<file path="config.mk">
export PLATFORM = ihp-sg13g2
export DESIGN_NAME = order_rate_limiter
export DESIGN_NICKNAME = d
export VERILOG_FILES = /design/src/rtl/order_rate_limiter.sv
export SDC_FILE = /design/constraint.sdc
export NUM_CORES = 1
export LEC_CHECK = 0
export ABC_CLOCK_PERIOD_IN_PS = 5800
export CORE_ASPECT_RATIO = 1.2
export CORE_MARGIN = 20
export CORE_UTILIZATION = 60
export CTS_BUF_LIST = sg13g2_buf_4
export DETAILED_ROUTE_END_ITERATION = 16
export DONT_BUFFER_PORTS = 1
export GPL_TIMING_DRIVEN = 0
export MAX_ROUTING_LAYER = Metal4
export PLACE_DENSITY_LB_ADDON = 0.2
export SETUP_SLACK_MARGIN = 0.2
export SYNTH_ARGS = -nofsm -noshare
export SYNTH_HDL_FRONTEND = slang
export SYNTH_SLANG_ARGS = --single-unit
</file>
<file path="constraint.sdc">
create_clock -name clk -period 5.8 [get_ports clk]
set_input_delay 0.87 -clock clk [delete_from_list [all_inputs] [get_ports clk]]
set_output_delay 0.87 -clock clk [all_outputs]
set_load 0.005 [all_outputs]
</file>
<file path="src/rtl/order_rate_limiter.sv">
// ----------------------------------------------------------------------------
// risk_pkg
//   Shared enumerations for the order risk pipeline. The rate limiter and the
//   position limiter both speak these types on their order ports.
// ----------------------------------------------------------------------------
package risk_pkg;

   typedef enum logic {
      SIDE_BUY  = 1'b0,
      SIDE_SELL = 1'b1
   } order_side_e;

   typedef enum logic [1:0] {
      ORDER_NEW    = 2'd0,
      ORDER_MODIFY = 2'd1,
      ORDER_CANCEL = 2'd2
   } order_type_e;

   typedef enum logic [2:0] {
      RISK_OK             = 3'd0,
      RISK_RATE_LIMIT     = 3'd1,
      RISK_POSITION_LIMIT = 3'd2,
      RISK_NOTIONAL_LIMIT = 3'd3
   } risk_reject_e;

endpackage : risk_pkg

// ----------------------------------------------------------------------------
// order_rate_limiter
//   Token-bucket order-rate check sitting directly upstream of the position
//   limiter. Each new/modify order costs one token; cancels are free. Orders
//   that pass go through a 1-deep registered valid/ready stage, orders that
//   find the bucket empty are dropped and reported as a one-cycle pulse on
//   rej_valid/rej_reason.
//
//   The bucket is refilled by cfg_refill_tokens once every cfg_refill_period
//   cycles (a period of 0 behaves as 1) and never exceeds cfg_max_tokens.
//   With cfg_enabled low every order passes and no token is spent.
//
// Ports
//   clk, rst_n                    clock, asynchronous active-low reset
//   cfg_max_tokens                bucket capacity
//   cfg_refill_tokens             tokens added per refill tick
//   cfg_refill_period             cycles per refill tick (0 treated as 1)
//   cfg_enabled                   0 = bypass (all pass, no token use)
//   in_valid / in_ready           upstream handshake
//   in_side/type/qty/notional     upstream order payload
//   out_valid / out_ready         downstream handshake (position limiter)
//   out_side/type/qty/notional    registered order payload
//   rej_valid / rej_reason        one-cycle reject pulse and its reason
//   tokens_available              current bucket level
//   total_passed/total_rejected   64-bit wrapping order counters
// ----------------------------------------------------------------------------
module order_rate_limiter
   import risk_pkg::*;
#(
   parameter int QTY_WIDTH      = 64,
   parameter int NOTIONAL_WIDTH = 64,
   parameter int TOKEN_WIDTH    = 16,
   parameter int PERIOD_WIDTH   = 32
) (
   input  logic                      clk,
   input  logic                      rst_n,

   input  logic [TOKEN_WIDTH-1:0]    cfg_max_tokens,
   input  logic [TOKEN_WIDTH-1:0]    cfg_refill_tokens,
   input  logic [PERIOD_WIDTH-1:0]   cfg_refill_period,
   input  logic                      cfg_enabled,

   input  logic                      in_valid,
   output logic                      in_ready,
   input  order_side_e               in_side,
   input  order_type_e               in_type,
   input  logic [QTY_WIDTH-1:0]      in_qty,
   input  logic [NOTIONAL_WIDTH-1:0] in_notional,

   output logic                      out_valid,
   input  logic                      out_ready,
   output order_side_e               out_side,
   output order_type_e               out_type,
   output logic [QTY_WIDTH-1:0]      out_qty,
   output logic [NOTIONAL_WIDTH-1:0] out_notional,

   output logic                      rej_valid,
   output risk_reject_e              rej_reason,

   output logic [TOKEN_WIDTH-1:0]    tokens_available,
   output logic [63:0]               total_passed,
   output logic [63:0]               total_rejected
);

   // INIT exists only to load the bucket from cfg_max_tokens once after
   // reset, so the first orders see a full bucket rather than an empty one.
   typedef enum logic {
      ST_INIT = 1'b0,
      ST_RUN  = 1'b1
   } state_e;

   state_e                    state;
   state_e                    state_next;

   logic [TOKEN_WIDTH-1:0]    tokens;
   logic [PERIOD_WIDTH-1:0]   period_cnt;
   logic [PERIOD_WIDTH-1:0]   period_last;
   logic                      tick;

   logic                      accept;
   logic                      bypass;
   logic                      have_token;
   logic                      do_pass;
   logic                      do_consume;
   logic                      do_reject;

   logic [TOKEN_WIDTH:0]      token_sum;
   logic [TOKEN_WIDTH-1:0]    tokens_next;

   assign tokens_available = tokens;

   // State register for the INIT/RUN sequencer.
   always_ff @(posedge clk or negedge rst_n) begin
      if (!rst_n) begin
         state <= ST_INIT;
      end else begin
         state <= state_next;
      end
   end

   // Next-state and upstream ready. INIT lasts exactly one cycle with the
   // input closed; in RUN the skid-less output register accepts a new order
   // whenever it is empty or being drained in the same cycle.
   always_comb begin
      state_next = state;
      in_ready   = 1'b0;
      case (state)
         ST_INIT: begin
            state_next = ST_RUN;
         end
         ST_RUN: begin
            in_ready = !out_valid || out_ready;
         end
         default: begin
            state_next = ST_INIT;
         end
      endcase
   end

   // Pass/reject decision, taken from the token count as it stands before
   // this cycle's update, so a refill landing in the same cycle never rescues
   // an order that arrives with the bucket empty.
   always_comb begin
      accept     = in_valid && in_ready;
      bypass     = (in_type == ORDER_CANCEL) || !cfg_enabled;
      have_token = (tokens != '0);
      do_pass    = accept && (bypass || have_token);
      do_consume = accept && !bypass && have_token;
      do_reject  = accept && !bypass && !have_token;
   end

   // Refill tick generation. A period of 0 is treated as 1. The >= compare
   // (rather than ==) lets the counter recover immediately if the period is
   // shortened below the current count instead of running all the way round.
   always_comb begin
      period_last = '0;
      if (cfg_refill_period != '0) begin
         period_last = cfg_refill_period - PERIOD_WIDTH'(1);
      end
      tick = (state == ST_RUN) && (period_cnt >= period_last);
   end

   // Bucket arithmetic is one bit wider than the bucket so that a full bucket
   // plus a full refill cannot wrap before the clamp to cfg_max_tokens.
   // Subtracting the consume cannot underflow: it is only set when tokens>0.
   always_comb begin
      token_sum = {1'b0, tokens}
                - {{TOKEN_WIDTH{1'b0}}, do_consume}
                + (tick ? {1'b0, cfg_refill_tokens} : '0);
      if (token_sum > {1'b0, cfg_max_tokens}) begin
         tokens_next = cfg_max_tokens;
      end else begin
         tokens_next = token_sum[TOKEN_WIDTH-1:0];
      end
   end

   // Period counter and bucket level. The counter is held at zero during
   // INIT so the first refill lands a full period after the bucket is loaded.
   always_ff @(posedge clk or negedge rst_n) begin
      if (!rst_n) begin
         period_cnt <= '0;
         tokens     <= '0;
      end else if (state == ST_INIT) begin
         period_cnt <= '0;
         tokens     <= cfg_max_tokens;
      end else begin
         period_cnt <= tick ? '0 : period_cnt + PERIOD_WIDTH'(1);
         tokens     <= tokens_next;
      end
   end

   // Output register. A passing order loads the payload; otherwise the stage
   // empties once downstream takes it. Payload only changes on a load, which
   // can only happen when the stage is empty or draining, so it holds steady
   // while stalled.
   always_ff @(posedge clk or negedge rst_n) begin
      if (!rst_n) begin
         out_valid    <= 1'b0;
         out_side     <= SIDE_BUY;
         out_type     <= ORDER_NEW;
         out_qty      <= '0;
         out_notional <= '0;
      end else if (do_pass) begin
         out_valid    <= 1'b1;
         out_side     <= in_side;
         out_type     <= in_type;
         out_qty      <= in_qty;
         out_notional <= in_notional;
      end else if (out_ready) begin
         out_valid    <= 1'b0;
      end
   end

   // Reject pulse: high for the single cycle after the rejecting accept.
   always_ff @(posedge clk or negedge rst_n) begin
      if (!rst_n) begin
         rej_valid  <= 1'b0;
         rej_reason <= RISK_OK;
      end else begin
         rej_valid  <= do_reject;
         rej_reason <= do_reject ? RISK_RATE_LIMIT : RISK_OK;
      end
   end

   // Running order counters, free-running and allowed to wrap.
   always_ff @(posedge clk or negedge rst_n) begin
      if (!rst_n) begin
         total_passed   <= '0;
         total_rejected <= '0;
      end else begin
         if (do_pass) begin
            total_passed <= total_passed + 64'd1;
         end
         if (do_reject) begin
            total_rejected <= total_rejected + 64'd1;
         end
      end
   end

endmodule : order_rate_limiter

</file>
### Word-level counts from Yosys, hierarchy flattened

Index checks and enable logic that the tools add are counted.

| storage, ports and cells | value |
|---|---|
| flip-flop bits (word level) | 311 |
| input port bits | 200 |
| output and inout port bits | 281 |
| word-level logic and storage cells | 47 |

| operators by class | value |
|---|---|
| add/sub/neg operators | 6 |
| order comparisons | 2 |
| equality and inequality tests | 1 |
| muxes and demuxes | 10 |
| reduce and logical (&&, ||, !) cells | 16 |

Operators with widths:

| kind | number |
|---|---|
| $add A64 B1 Y64 const B | 2 |
| $mux W32 | 3 |
| $mux W16 | 3 |
| $add A32 B1 Y32 const B | 1 |
| $ge A32 B32 Y1 | 1 |
| $reduce_bool A32 Y1 | 1 |
| $sub A32 B1 Y32 const B | 1 |
| $add A17 B16 Y17 | 1 |
| $gt A17 B16 Y1 | 1 |
| $sub A16 B1 Y17 | 1 |
| $reduce_bool A16 Y1 | 1 |
| $logic_and A1 B1 Y1 | 6 |
| $logic_not A1 Y1 | 4 |
| $mux W1 | 4 |
| $logic_or A1 B1 Y1 | 3 |
| $eq A2 B2 Y1 const B | 1 |
| $reduce_bool A2 Y1 | 1 |

### Logic depth before layout (Yosys ltp)

Gate-level depths: netlist of run 1.

| depth | value |
|---|---|
| word-level depth | 11 |
| mapped depth | 37 |
| gate-level depth less buffers | 23 |

### Worst setup path after synthesis of run 1

Ideal clock, no wire load.

| timing | value |
|---|---|
| kind | input to register |
| start | input port out_ready |
| end | register total_rejected[63] |
| setup time | 0.122 ns |
| data arrival time | 4.834 ns |
| data required time | 5.678 ns |
| slack | 0.843 ns |
| cell stages on the path | 35 |
| buffers on the path | 12 |
| path through | nand2b_1 nand3_1 buf_2 nor4_2 nand4_1 buf_4 nor4_2 nand4_1 buf_4 nor4_2 nand4_1 buf_4 nor3_2 buf_8 and3_2 buf_8 and4_1 buf_8 and3_2 buf_8 and4_1 buf_8 and4_2 and2_2 buf_8 and3_2 buf_8 nand3_1 nor2_2 nand3_1 nor2_2 and2_2 buf_8 nand3_1 xnor2_1 |

| between the ends | value |
|---|---|
| word-level cells in the longest chain between the ends | 5 |

Ends and longest elaborated chain:

| element | RTL line | RTL |
|---|---|---|
| start, declared | 78 | `input logic out_ready,` |
| $logic_or A1 B1 Y1 | 139 | `in_ready = !out_valid \|\| out_ready;` |
| $mux W1 | 134 | `case (state)` |
| $logic_and A1 B1 Y1 | 151 | `accept = in_valid && in_ready;` |
| $logic_and A1 B1 Y1 (2 in a row) | 156 | `do_reject = accept && !bypass && !have_token;` |
| end signal, assigned | 242 | `total_rejected <= total_rejected + 64'd1;` |
| end, declared | 89 | `output logic [63:0] total_rejected` |

Every way passes these cells.
A chain may end at the register's enable or synchronous reset.

### Final worst setup path of run 1

| timing | value |
|---|---|
| start | input port cfg_refill_period[2] |
| end | register tokens[7], in the netlist tokens_available[7] |

| between the ends | value |
|---|---|
| word-level cells in the longest chain between the ends | 9 |
| elaborated cells on any way between the ends | 10 |
| classes of those cells | 2 x add/sub; 2 x order compare; 4 x mux; 2 x reduce/logical |

Ends and longest elaborated chain:

| element | RTL line | RTL |
|---|---|---|
| start, declared | 67 | `input logic [PERIOD_WIDTH-1:0] cfg_refill_period,` |
| $sub A32 B1 Y32 / $reduce_bool A32 Y1 (equally long branches) | 165, 164 |  |
| $mux W32 (*) | 164 | `if (cfg_refill_period != '0) begin` |
| $ge A32 B32 Y1 (*) | 167 | `tick = (state == ST_RUN) && (period_cnt >= period_last);` |
| $logic_and A1 B1 Y1 (*) | 167 |  |
| $mux W16 (*) | 176 | `+ (tick ? {1'b0, cfg_refill_tokens} : '0);` |
| $add A17 B16 Y17 (*) | 176 |  |
| $gt A17 B16 Y1 | 177 | `if (token_sum > {1'b0, cfg_max_tokens}) begin` |
| $mux W16 (*) | 177 |  |
| $mux W16 (*) | 190 | `end else if (state == ST_INIT) begin` |
| end signal, assigned | 192 | `tokens <= cfg_max_tokens;` |
| end signal, assigned | 195 | `tokens <= tokens_next;` |
| end, declared | 102 | `logic [TOKEN_WIDTH-1:0] tokens;` |

Mark *: on every way between the ends. The rest lies on a longest branch, timed or not.

==> run metrics, run 1 <==
P_leak 1389 nW; most frequent cells in the layout dfrbpq_1, buf_1, mux2_1, xnor2_1, nor2_1; Via-to-Cell Ratio 6.739; largest net degree at the start of global routing 311; #FFs+latches synth 310; Clk pin slew, worst setup/hold paths 0.05 ns; CTS Hold Bufs 0; RePlAce Congestion 0.8202; drt pass-1 iters 5; IO buf count 0; clock buffer count from CTS 60; Max stage delay cell, worst path nand4_1; Final Instance Area 35310 um2; Clock Root Buffer buf_4; Hold Fails Final Rpt 0; Max Root-Sink Buffers 3; clock sink total 310; Post-Syn Instances 1940; most common library cell in the layout ignoring fill and taps dfrbpq_1; slowest stage delay, CP 0.19 ns; TritonCTS clock tree built; Worst Reg-to-Reg Cells 38; vias in the first global route 14.04k; vias 14.59k; placed cell areas 33360 um2; ANT nets after route 0; maxcap violations 0; share of layout cells above drive strength 1 0.1062; Starting Density 0.6092; crit start category input port; max-fanout violation count 0; Crit path top cell by count buf_1; PD cells 179.8 nW/um2; DR iter-0 viols 1019; first-pass GRT wire length 107.5 mm; CP Data Arrival Time 5.69 ns; WL/cell 33.84 um; Hold Crit Depth 1; die extent in y 296.7 um; Cell Area, Synth 32960 um2; Fmax 0.1853 GHz; worst vdd ir 4383 uV; Worst slew margin 0.7365; setup slack, reg-to-reg 0.66 ns; Worst-Skew Late Latency 0.42 ns; Main synth FF type dfrbpq_1; final wirelength 73.26 mm; Congestion Overflow GR 0; I/O pins 481; CP endpoint tokens_available[7]; clock skew 0.02549 ns; Tap Cells 0; nets@finish 2329; DR DRC count 0; Worst Tran Pin Value 0.6608 ns; Worst Path Required 6.10 ns; Die Span X 253.9 um; Hold Slack 0.3167 ns; RSZ-0062 raised after global routing false; Final TNS setup 0 ns; die area 75350 um2; status completed; final max-slew violation count 0; synthesis-to-layout area growth 7.152%; gr usage total 0.1691; CP startpoint cfg_refill_period[2]; CP Class input port to flop; Crit Path Max Fanout 8; Core ar. 54100 um2; antenna cell count 0; Yosys cell types 39; worst flop-to-flop path startpoint tokens_available[14]; initial antenna violation count 0; H-tree Lvls 3; Synth Area per Inst 16.99 um2; power after layout 0.006349 W; worst min path class flop to flop; capturing point of the worst reg2reg path total_rejected[63]; crit end category flop; HPWL Detailed 57.39 mm; Site Rows 67; minimum clock period 5.398 ns; setup violators final 0; Yosys warning total 1; Seq/Total Area, Yosys 0.4608; period utilization 0.9306
-- final cells by class --
cell class / count / area, um2
Clock inverter: 33 / 219.5
Fill cell: 2582 / 18780
Clock buffer: 65 / 943.5
Tie cell: 3 / 21.77
Inverter: 91 / 495.3
Timing Repair Buffer: 126 / 1083
Buffer: 236 / 2388
Multi-Input combinational cell: 1301 / 14980
Sequential cell: 310 / 15190
-- logic make-up after synthesis --
| group | count (synthesis) | share of synthesized area |
|---|---|---|
| AOI/OAI and AO/OA | 278 | 0.08837 |
| xor gates and xnor gates | 210 | 0.09249 |
| muxes | 157 | 0.08644 |
| other | 2 | 0.0004405 |
| and+or+nand+nor | 656 | 0.1853 |
| buffers and inverters | 327 | 0.08611 |
| DFF | 310 | 0.4608 |
-- synthesized netlist by cell type, types with 23 or more instances --
library cell  instances  area [um2]
dfrbpq_1            310       15190
nand2b_1             35       317.5
and4_1               24       348.4
nor3_1               34       308.4
xnor2_1             145        2105
buf_4                23       333.8
mux2_1              157        2849
buf_1               150        1089
xor2_1               65       943.5
a221oi_1             41       595.1
nand2_1             122       885.4
inv_1                91       495.3
o21ai_1              97       880.0
a21oi_1              74       671.3
a21o_1               23       292.1
and2_1               53       480.8
nand4_1              41       446.3
nand3_1              83       753.0
a22oi_1              41       444.8
nor2_1              142        1031
buf_2                42       381.0
-- power breakdown --
group          internal (W)  switching, W
combinational      0.000983       0.00105
clock              0.000436      0.000530
sequential          0.00319      0.000158
-- sequential cells by signal, indices dropped and copies added (netlist names) --
register / flops
out_qty: 64
period_cnt: 32
total_passed: 64
tokens_available: 16
out_side: 1
out_notional: 64
out_valid: 1
state: 1
rej_reason: 1
total_rejected: 64
out_type: 2
-- layer usage --
| layer | up-vias | wire length, um | global-route usage |
|---|---|---|---|
| Metal4 | 0 | 3382 | 0.005322 |
| Metal3 | 540 | 33750 | 0.1979 |
| Metal1 | 7232 | - | - |
| Metal5 | - | 0 | - |
| Metal2 | 6819 | 36130 | 0.2961 |
-- stage by stage --
stage	instances	util	worst slack (ns)
after global routing	2165	0.6528	0.1408
after CTS	2117	0.6429	0.1981
after floorplan	1941	-	0.8435
final	2165	0.6528	0.4024
after detailed placement	1996	0.6167	-1.106
after global placement	1941	0.6094	-0.02101
-- what timing repair did --
action / 4_1_cts / 5_1_grt
endpoints found under the hold margin: 0 / 0
setup buffers: 23 / 48
pin swaps: 19 / 36
endpoints found under the setup margin: 17 / 18
resized for setup: 21 / 31
-- critical path, delay by kind of cell --
family | cells | cell delay (ns)
XOR/XNOR | 2 | 0.25
buffers and inverters | 42 | 3.36
multiplexers | 2 | 0.25
AO/OA/AOI/OAI | 2 | 0.19
AND/OR/NAND/NOR | 6 | 0.77
-- how the worst min path moves through the flow --
stage | from | to | slack, ns
floorplan | total_rejected[63] | total_rejected[63] | 0.27
global placement | total_passed[51] | total_passed[51] | 0.30
detailed placement | total_passed[51] | total_passed[51] | 0.30
CTS | total_passed[63] | total_passed[63] | 0.32
global route | total_passed[51] | total_passed[51] | 0.33
finish | total_rejected[37] | total_rejected[37] | 0.32
Note: power is estimated with default switching activity, not from simulation.
==> run 2, diff against run 1 <==
--- a/config.mk
+++ b/config.mk
@@ -5,6 +5,7 @@
 export SDC_FILE = /design/constraint.sdc
 export NUM_CORES = 1
 export LEC_CHECK = 0
+export ABC_AREA = 1
 export ABC_CLOCK_PERIOD_IN_PS = 5800
 export CORE_ASPECT_RATIO = 1.2
 export CORE_MARGIN = 20
==> run metrics, run 2 <==
status completed; capturing point of the worst reg2reg path total_passed[53]; P_leak 1154 nW (-17%); Cell Area, Synth 27800 um2 (-16%); RSZ-0062 raised after global routing true; most frequent cells in the layout dfrbpq_1, nand2_1, inv_1, nor2_1, mux2_1; Max stage delay cell, worst path nand4_1; post-layout utilization of the core 0.6491 (-0.003708); synth cell count leaders dfrbpq_1, nand2_1, inv_1; Clk pin slew, worst setup/hold paths 0.04 ns (about the same); Worst Reg-to-Reg Cells 44 (+16%); DR DRC count 0 (unchanged); slowest stage delay, CP 0.16 ns (-0.03 ns); Yosys cell types 40 (+2.6%); minimum clock period 5.170 ns (-0.2279 ns); ANT nets after route 0 (unchanged); setup slack, reg-to-reg 0.82 ns (+0.16 ns); Congestion Overflow GR 0 (unchanged); clock sink total 310 (unchanged); hold path endpoint period_cnt[0]; Via-to-Cell Ratio 6.216 (-7.8%); post-synth top area share 0.5463 (+0.08549); Seq/Total Area, Yosys 0.5463 (+0.08549); max-fanout violation count 0 (unchanged); CP Data Arrival Time 5.44 ns (-0.25 ns); crit start category input port; Psw 0.001260 W (-27%); die extent in y 275.8 um (-7.1%); share of layout cells above drive strength 1 0.09070 (-0.01554); Hold Fails Final Rpt 0 (unchanged); Die Span X 236.5 um (-6.9%); die area 65220 um2 (-13%); CTS Hold Bufs 0 (unchanged); largest net degree at the start of global routing 311 (unchanged); initial antenna violation count 0 (unchanged); clock skew 0.02529 ns (-0.0002018 ns); Post-Syn Instances 1597 (-18%); maxcap violations 0 (unchanged); Worst Tran Pin Value 0.3312 ns (-0.3296 ns); Worst-Skew Late Latency 0.39 ns (-0.03 ns); post-route insts no fill 1742 (-20%); gr usage total 0.1507 (-0.01839); first-pass GRT wire length 82.51 mm (-23%); top cells by area, synth dfrbpq_1, mux2_1, nand2_1; crit end category flop; I/O pins 481 (unchanged); critical path's top delay family simple AND/OR/NAND/NOR gates; Multi-input gate area 11190 um2 (-25%); Yosys warning total 1 (unchanged); Sw Share 0.2366 (-0.03698); drt pass-1 iters 4 (-1); Starting Density 0.6141 (+0.004869); vias 10.83k (-26%); Hold Crit Depth 1 (unchanged); Gate power share 0.202 (-0.118); Site Rows 61 (-9.0%); vias in the first global route 11.03k (-21%); TritonCTS clock tree built; Synth area leader dfrbpq_1; FF+latch area 15190 um2 (unchanged); Clock Power Share 0.175 (+0.023); final max-slew violation count 0 (unchanged); Int Pwr 0.004065 W (-12%); Hold Slack 0.2954 ns (-0.02131 ns); most common library cell in the layout ignoring fill and taps dfrbpq_1; worst min-delay path startpoint period_cnt[0]; Clock Root Buffer buf_4; antenna cell count 0 (unchanged); worst min path class flop to flop; Tap Cells 0 (unchanged); #FFs+latches synth 310 (unchanged); nets@finish 1913 (-18%); Main synth FF type dfrbpq_1; DR iter-0 viols 624 (-39%); Worst Path Required 6.07 ns (-0.03 ns); Crit Path Max Fanout 8 (unchanged); WP buf/inv 12 (-71%); synthesis-to-layout area growth 5.698%; Synth Area per Inst 17.41 um2 (+2.5%); worst vdd ir 7590 uV (+73%); final wirelength 57.33 mm (-22%); Fillers 2160 (-16%); H-tree Lvls 3 (unchanged); Worst slew margin 0.8679 (+0.1315); PD cells 181.3 nW/um2 (+0.84%); sequential power share 0.623 (+0.096); clock buffer count from CTS 59 (-1.7%); Max Root-Sink Buffers 3 (unchanged); most frequent cell after synthesis dfrbpq_1; WL/cell 32.91 um (-2.7%); worst flop-to-flop path startpoint tokens_available[4]; Core ar. 45270 um2 (-16%); IO buf count 0 (unchanged); setup violators final 0 (unchanged); RePlAce Congestion 0.7299 (-11%); HPWL Detailed 45.63 mm (-20%); Fmax 0.1934 GHz (+4.4%); CP Class input port to flop; period utilization 0.8913 (-0.03929); Inst Count DP 1623 (-19%)
-- run 2: timing repair --
action | 4_1_cts | 5_1_grt
pin swaps | 3 | 18
setup buffers | 3 | 26
resized for setup | 2 | 20
setup endpoints to repair | 10 | 17
hold endpoints to repair | 0 | 0
-- run 2: stage by stage --
step	TNS (ns)	total power, W	cell area [um2]	worst slack [ns]
3_3_place_gp	0	0.004315	27810	0.04861
2_1_floorplan	0	0.004097	27810	0.8436
5_1_grt	0	0.005559	29380	0.1939
6_report	0	0.005327	29380	0.6302
4_1_cts	0	0.005269	29110	0.2172
3_5_place_dp	-4.970	0.004360	27990	-0.4620
-- run 2: worst max-delay path by stage --
stage	endpoint	from	slack [ns]	cells past startpoint
2_1_floorplan	tokens_available[10]	cfg_refill_period[1]	0.84	48
3_3_place_gp	tokens_available[6]	cfg_refill_period[1]	0.05	48
3_5_place_dp	tokens_available[14]	cfg_refill_period[1]	-0.46	53
4_1_cts	tokens_available[6]	cfg_refill_period[1]	0.22	51
5_1_grt	tokens_available[13]	cfg_refill_period[0]	0.19	55
6_report	tokens_available[13]	cfg_refill_period[0]	0.63	48
-- run 2: area by class of cell --
type / count / share of cell area
Tie cell: 3 / 0.0007410
Clock inverter: 25 / 0.005311
Clock buffer: 65 / 0.03211
Inverter: 198 / 0.03754
Timing Repair Buffer: 54 / 0.01488
Buffer: 36 / 0.01155
Multi-Input combinational cell: 1051 / 0.3810
Sequential cell: 310 / 0.5169
-- run 2: cell families (layout without fill, tap and decap cells) --
family,after synthesis,count (layout),synth area share
muxes,130,130,0.08485
xor gates and xnor gates,144,144,0.07519
buffers and inverters,234,378,0.05189
AOI/OAI and AO/OA,78,78,0.02688
and+or+nand+nor,699,699,0.2143
other,2,3,0.0005222
DFF,310,310,0.5463
-- run 2: power groups by stage --
stage	combinational, W	sequential, W	clock [W]
6_report	0.00108	0.00332	0.000931
5_1_grt	0.00120	0.00334	0.00102
4_1_cts	0.00101	0.00332	0.000934
3_5_place_dp	0.00100	0.00336	0
3_3_place_gp	0.000961	0.00335	0
2_1_floorplan	0.000821	0.00328	0
-- run 2: layer usage --
metal	routed length, um	global-route usage
Metal3	27700	0.1888
Metal5	0	-
Metal4	1872	0.006902
Metal2	27760	0.2473
==> run 3, diff against run 2 <==
--- a/config.mk
+++ b/config.mk
@@ -6,7 +6,6 @@
 export NUM_CORES = 1
 export LEC_CHECK = 0
 export ABC_AREA = 1
-export ABC_CLOCK_PERIOD_IN_PS = 5800
 export CORE_ASPECT_RATIO = 1.2
 export CORE_MARGIN = 20
 export CORE_UTILIZATION = 60
==> constraint.sdc (replaced) <==
create_clock -name clk -period 5.6 [get_ports clk]
set_input_delay 0.84 -clock clk [delete_from_list [all_inputs] [get_ports clk]]
set_output_delay 0.84 -clock clk [all_outputs]
set_load 0.005 [all_outputs]
==> run metrics, run 3 (synthesis results as in run 2) <==
P_leak 1144 nW (-0.82%); Congestion Overflow GR 0 (unchanged); crit end category flop; Site Rows 61 (unchanged); CP Data Arrival Time 5.28 ns (-0.16 ns); Fmax 0.1995 GHz; antenna cell count 0 (unchanged); worst min path class flop to flop; placed cell areas 27990 um2 (unchanged); die area 65220 um2 (unchanged); TritonCTS clock tree built; vias in the first global route 11.04k (+0.073%); nets@finish 1926 (+0.68%); ANT nets after route 0 (unchanged); setup violators final 0 (unchanged); Crit Path Max Fanout 7 (-1); Clock Power Share 0.173 (-0.002); Worst-Skew Late Latency 0.40 ns (about the same); Fillers 2145 (-0.69%); synthesis-to-layout area growth 6.481%; IO buf count 0 (unchanged); most frequent cells in the layout dfrbpq_1, nand2_1, inv_1, nor2_1, mux2_1; Clk pin slew, worst setup/hold paths 0.05 ns (about the same); RSZ-0062 raised after global routing false; Max Root-Sink Buffers 3 (unchanged); Core ar. 45270 um2 (unchanged); WP buf/inv 5 (-7); RePlAce Congestion 0.7299 (unchanged); CP Class input port to flop; Hold Slack 0.2955 ns (+0.0001100 ns); I/O pins 481 (unchanged); wire length on Metal2 28.06 mm (+1.1%); final max-slew violation count 0 (unchanged); first-pass GRT wire length 82.58 mm (about the same); slowest stage delay, CP 0.19 ns (+0.03 ns); drt pass-1 iters 4 (unchanged); most common library cell in the layout ignoring fill and taps dfrbpq_1; Detail Route Metal3 WL 27.65 mm (-0.19%); crit start category input port; power after layout 0.005590 W (+4.9%); Die Span X 236.5 um (unchanged); Via-to-Cell Ratio 6.184 (-0.52%); vias 10.85k (+0.22%); minimum clock period 5.011 ns; Max stage delay cell, worst path nand3_1; largest net degree at the start of global routing 311 (unchanged); post-route insts no fill 1755 (+0.75%); DR DRC count 0 (unchanged); gr usage total 0.1508 (about the same); Crit path top cell by count nor2_2; worst vdd ir 8262 uV (+8.8%); Tap Cells 0 (unchanged); Worst Tran Pin Value 0.2953 ns (-0.03591 ns); HPWL Detailed 45.63 mm (unchanged); Starting Density 0.6141 (unchanged); critical path's top delay family simple AND/OR/NAND/NOR gates; DR iter-0 viols 604 (-3.2%); Inst Count DP 1623 (unchanged); maxcap violations 0 (unchanged); PD cells 188.9 nW/um2 (+4.2%); period utilization 0.8949; max-fanout violation count 0 (unchanged); DR WL Metal4 1.863 mm (-0.48%); Worst slew margin 0.8822 (+0.01432); die extent in y 275.8 um (unchanged); share of layout cells above drive strength 1 0.09915 (+0.008445); final wirelength 57.57 mm (+0.42%); clock buffer count from CTS 59 (unchanged); Worst Path Required 5.87 ns (-0.20 ns); initial antenna violation count 0 (unchanged); Psw 0.001335 W (+5.9%); clock sink total 310 (unchanged); Sw Share 0.2388 (+0.002242); H-tree Lvls 3 (unchanged); Gate power share 0.212 (+0.010); Clock Root Buffer buf_4; Final Instance Area 29600 um2 (+0.74%); status completed; Hold Fails Final Rpt 0 (unchanged); WL/cell 32.81 um (-0.33%); Int Pwr 0.004254 W (+4.6%); clock skew 0.02770 ns (+0.002412 ns); Final TNS setup 0 ns (unchanged); sequential power share 0.615 (-0.008)
==> run 3: power groups by stage <==
| stage | sequential (W) | combinational [W] | clock, W |
|---|---|---|---|
| 5_1_grt | 0.00346 | 0.00132 | 0.00105 |
| 6_report | 0.00344 | 0.00119 | 0.000967 |
| 3_3_place_gp | 0.00347 | 0.000995 | 0 |
| 3_5_place_dp | 0.00348 | 0.00104 | 0 |
| 4_1_cts | 0.00344 | 0.00105 | 0.000967 |
| 2_1_floorplan | 0.00339 | 0.000850 | 0 |
==> run 3: path summary, 6_finish.rpt <==
check	to	cells after the start	startpoint	slack (ns)
min in group asynchronous	out_qty[10]	0	rst_n	0.57
min reg2reg	period_cnt[0]	1	period_cnt[0]	0.30
max in group asynchronous	out_qty[57]	0	rst_n	4.81
max	total_passed[53]	43	out_ready	0.59
max reg2reg	total_passed[53]	44	tokens_available[10]	0.75
min	period_cnt[0]	1	period_cnt[0]	0.30
==> run 3: final cells by class <==
type	instances	area, um2	share of cell area
plain buffers	36	353.8	0.01195
flip-flops and latches	310	15190	0.5131
repair buffers	67	575.2	0.01943
multi-input cells	1051	11260	0.3804
clock buffers	65	943.5	0.03187
inverters	198	1103	0.03727
tie cells	3	21.77	0.0007356
clock inverters	25	156.0	0.005272
==> run 3: metrics by stage <==
step | util | setup slack, ns
CTS | 0.6439 | 0.2076
global placement | 0.6143 | -0.1214
finish | 0.6539 | 0.5887
global route | 0.6539 | 0.1792
detailed placement | 0.6183 | -0.6320
floorplan | - | 0.6736
==> run 3: worst reg2reg max path, delay by kind of cell (launching register included) <==
kind / cells / stage delay, ns
and+or+nand+nor: 37 / 3.98
buffers and inverters: 6 / 0.38
DFF: 1 / 0.26
xor gates and xnor gates: 1 / 0.12
==> run 3: per-layer routing <==
layer | GRT usage | share of wire
Metal4 | 0.006902 | 0.032
Metal5 | - | 0
Metal3 | 0.1888 | 0.48
Metal2 | 0.2476 | 0.49
==> run 3: timing repair <==
item,in CTS,in global routing
resized for setup,5,39
setup buffers,7,35
endpoints found under the setup margin,16,22
pin swaps,6,28
hold buffers,0,0
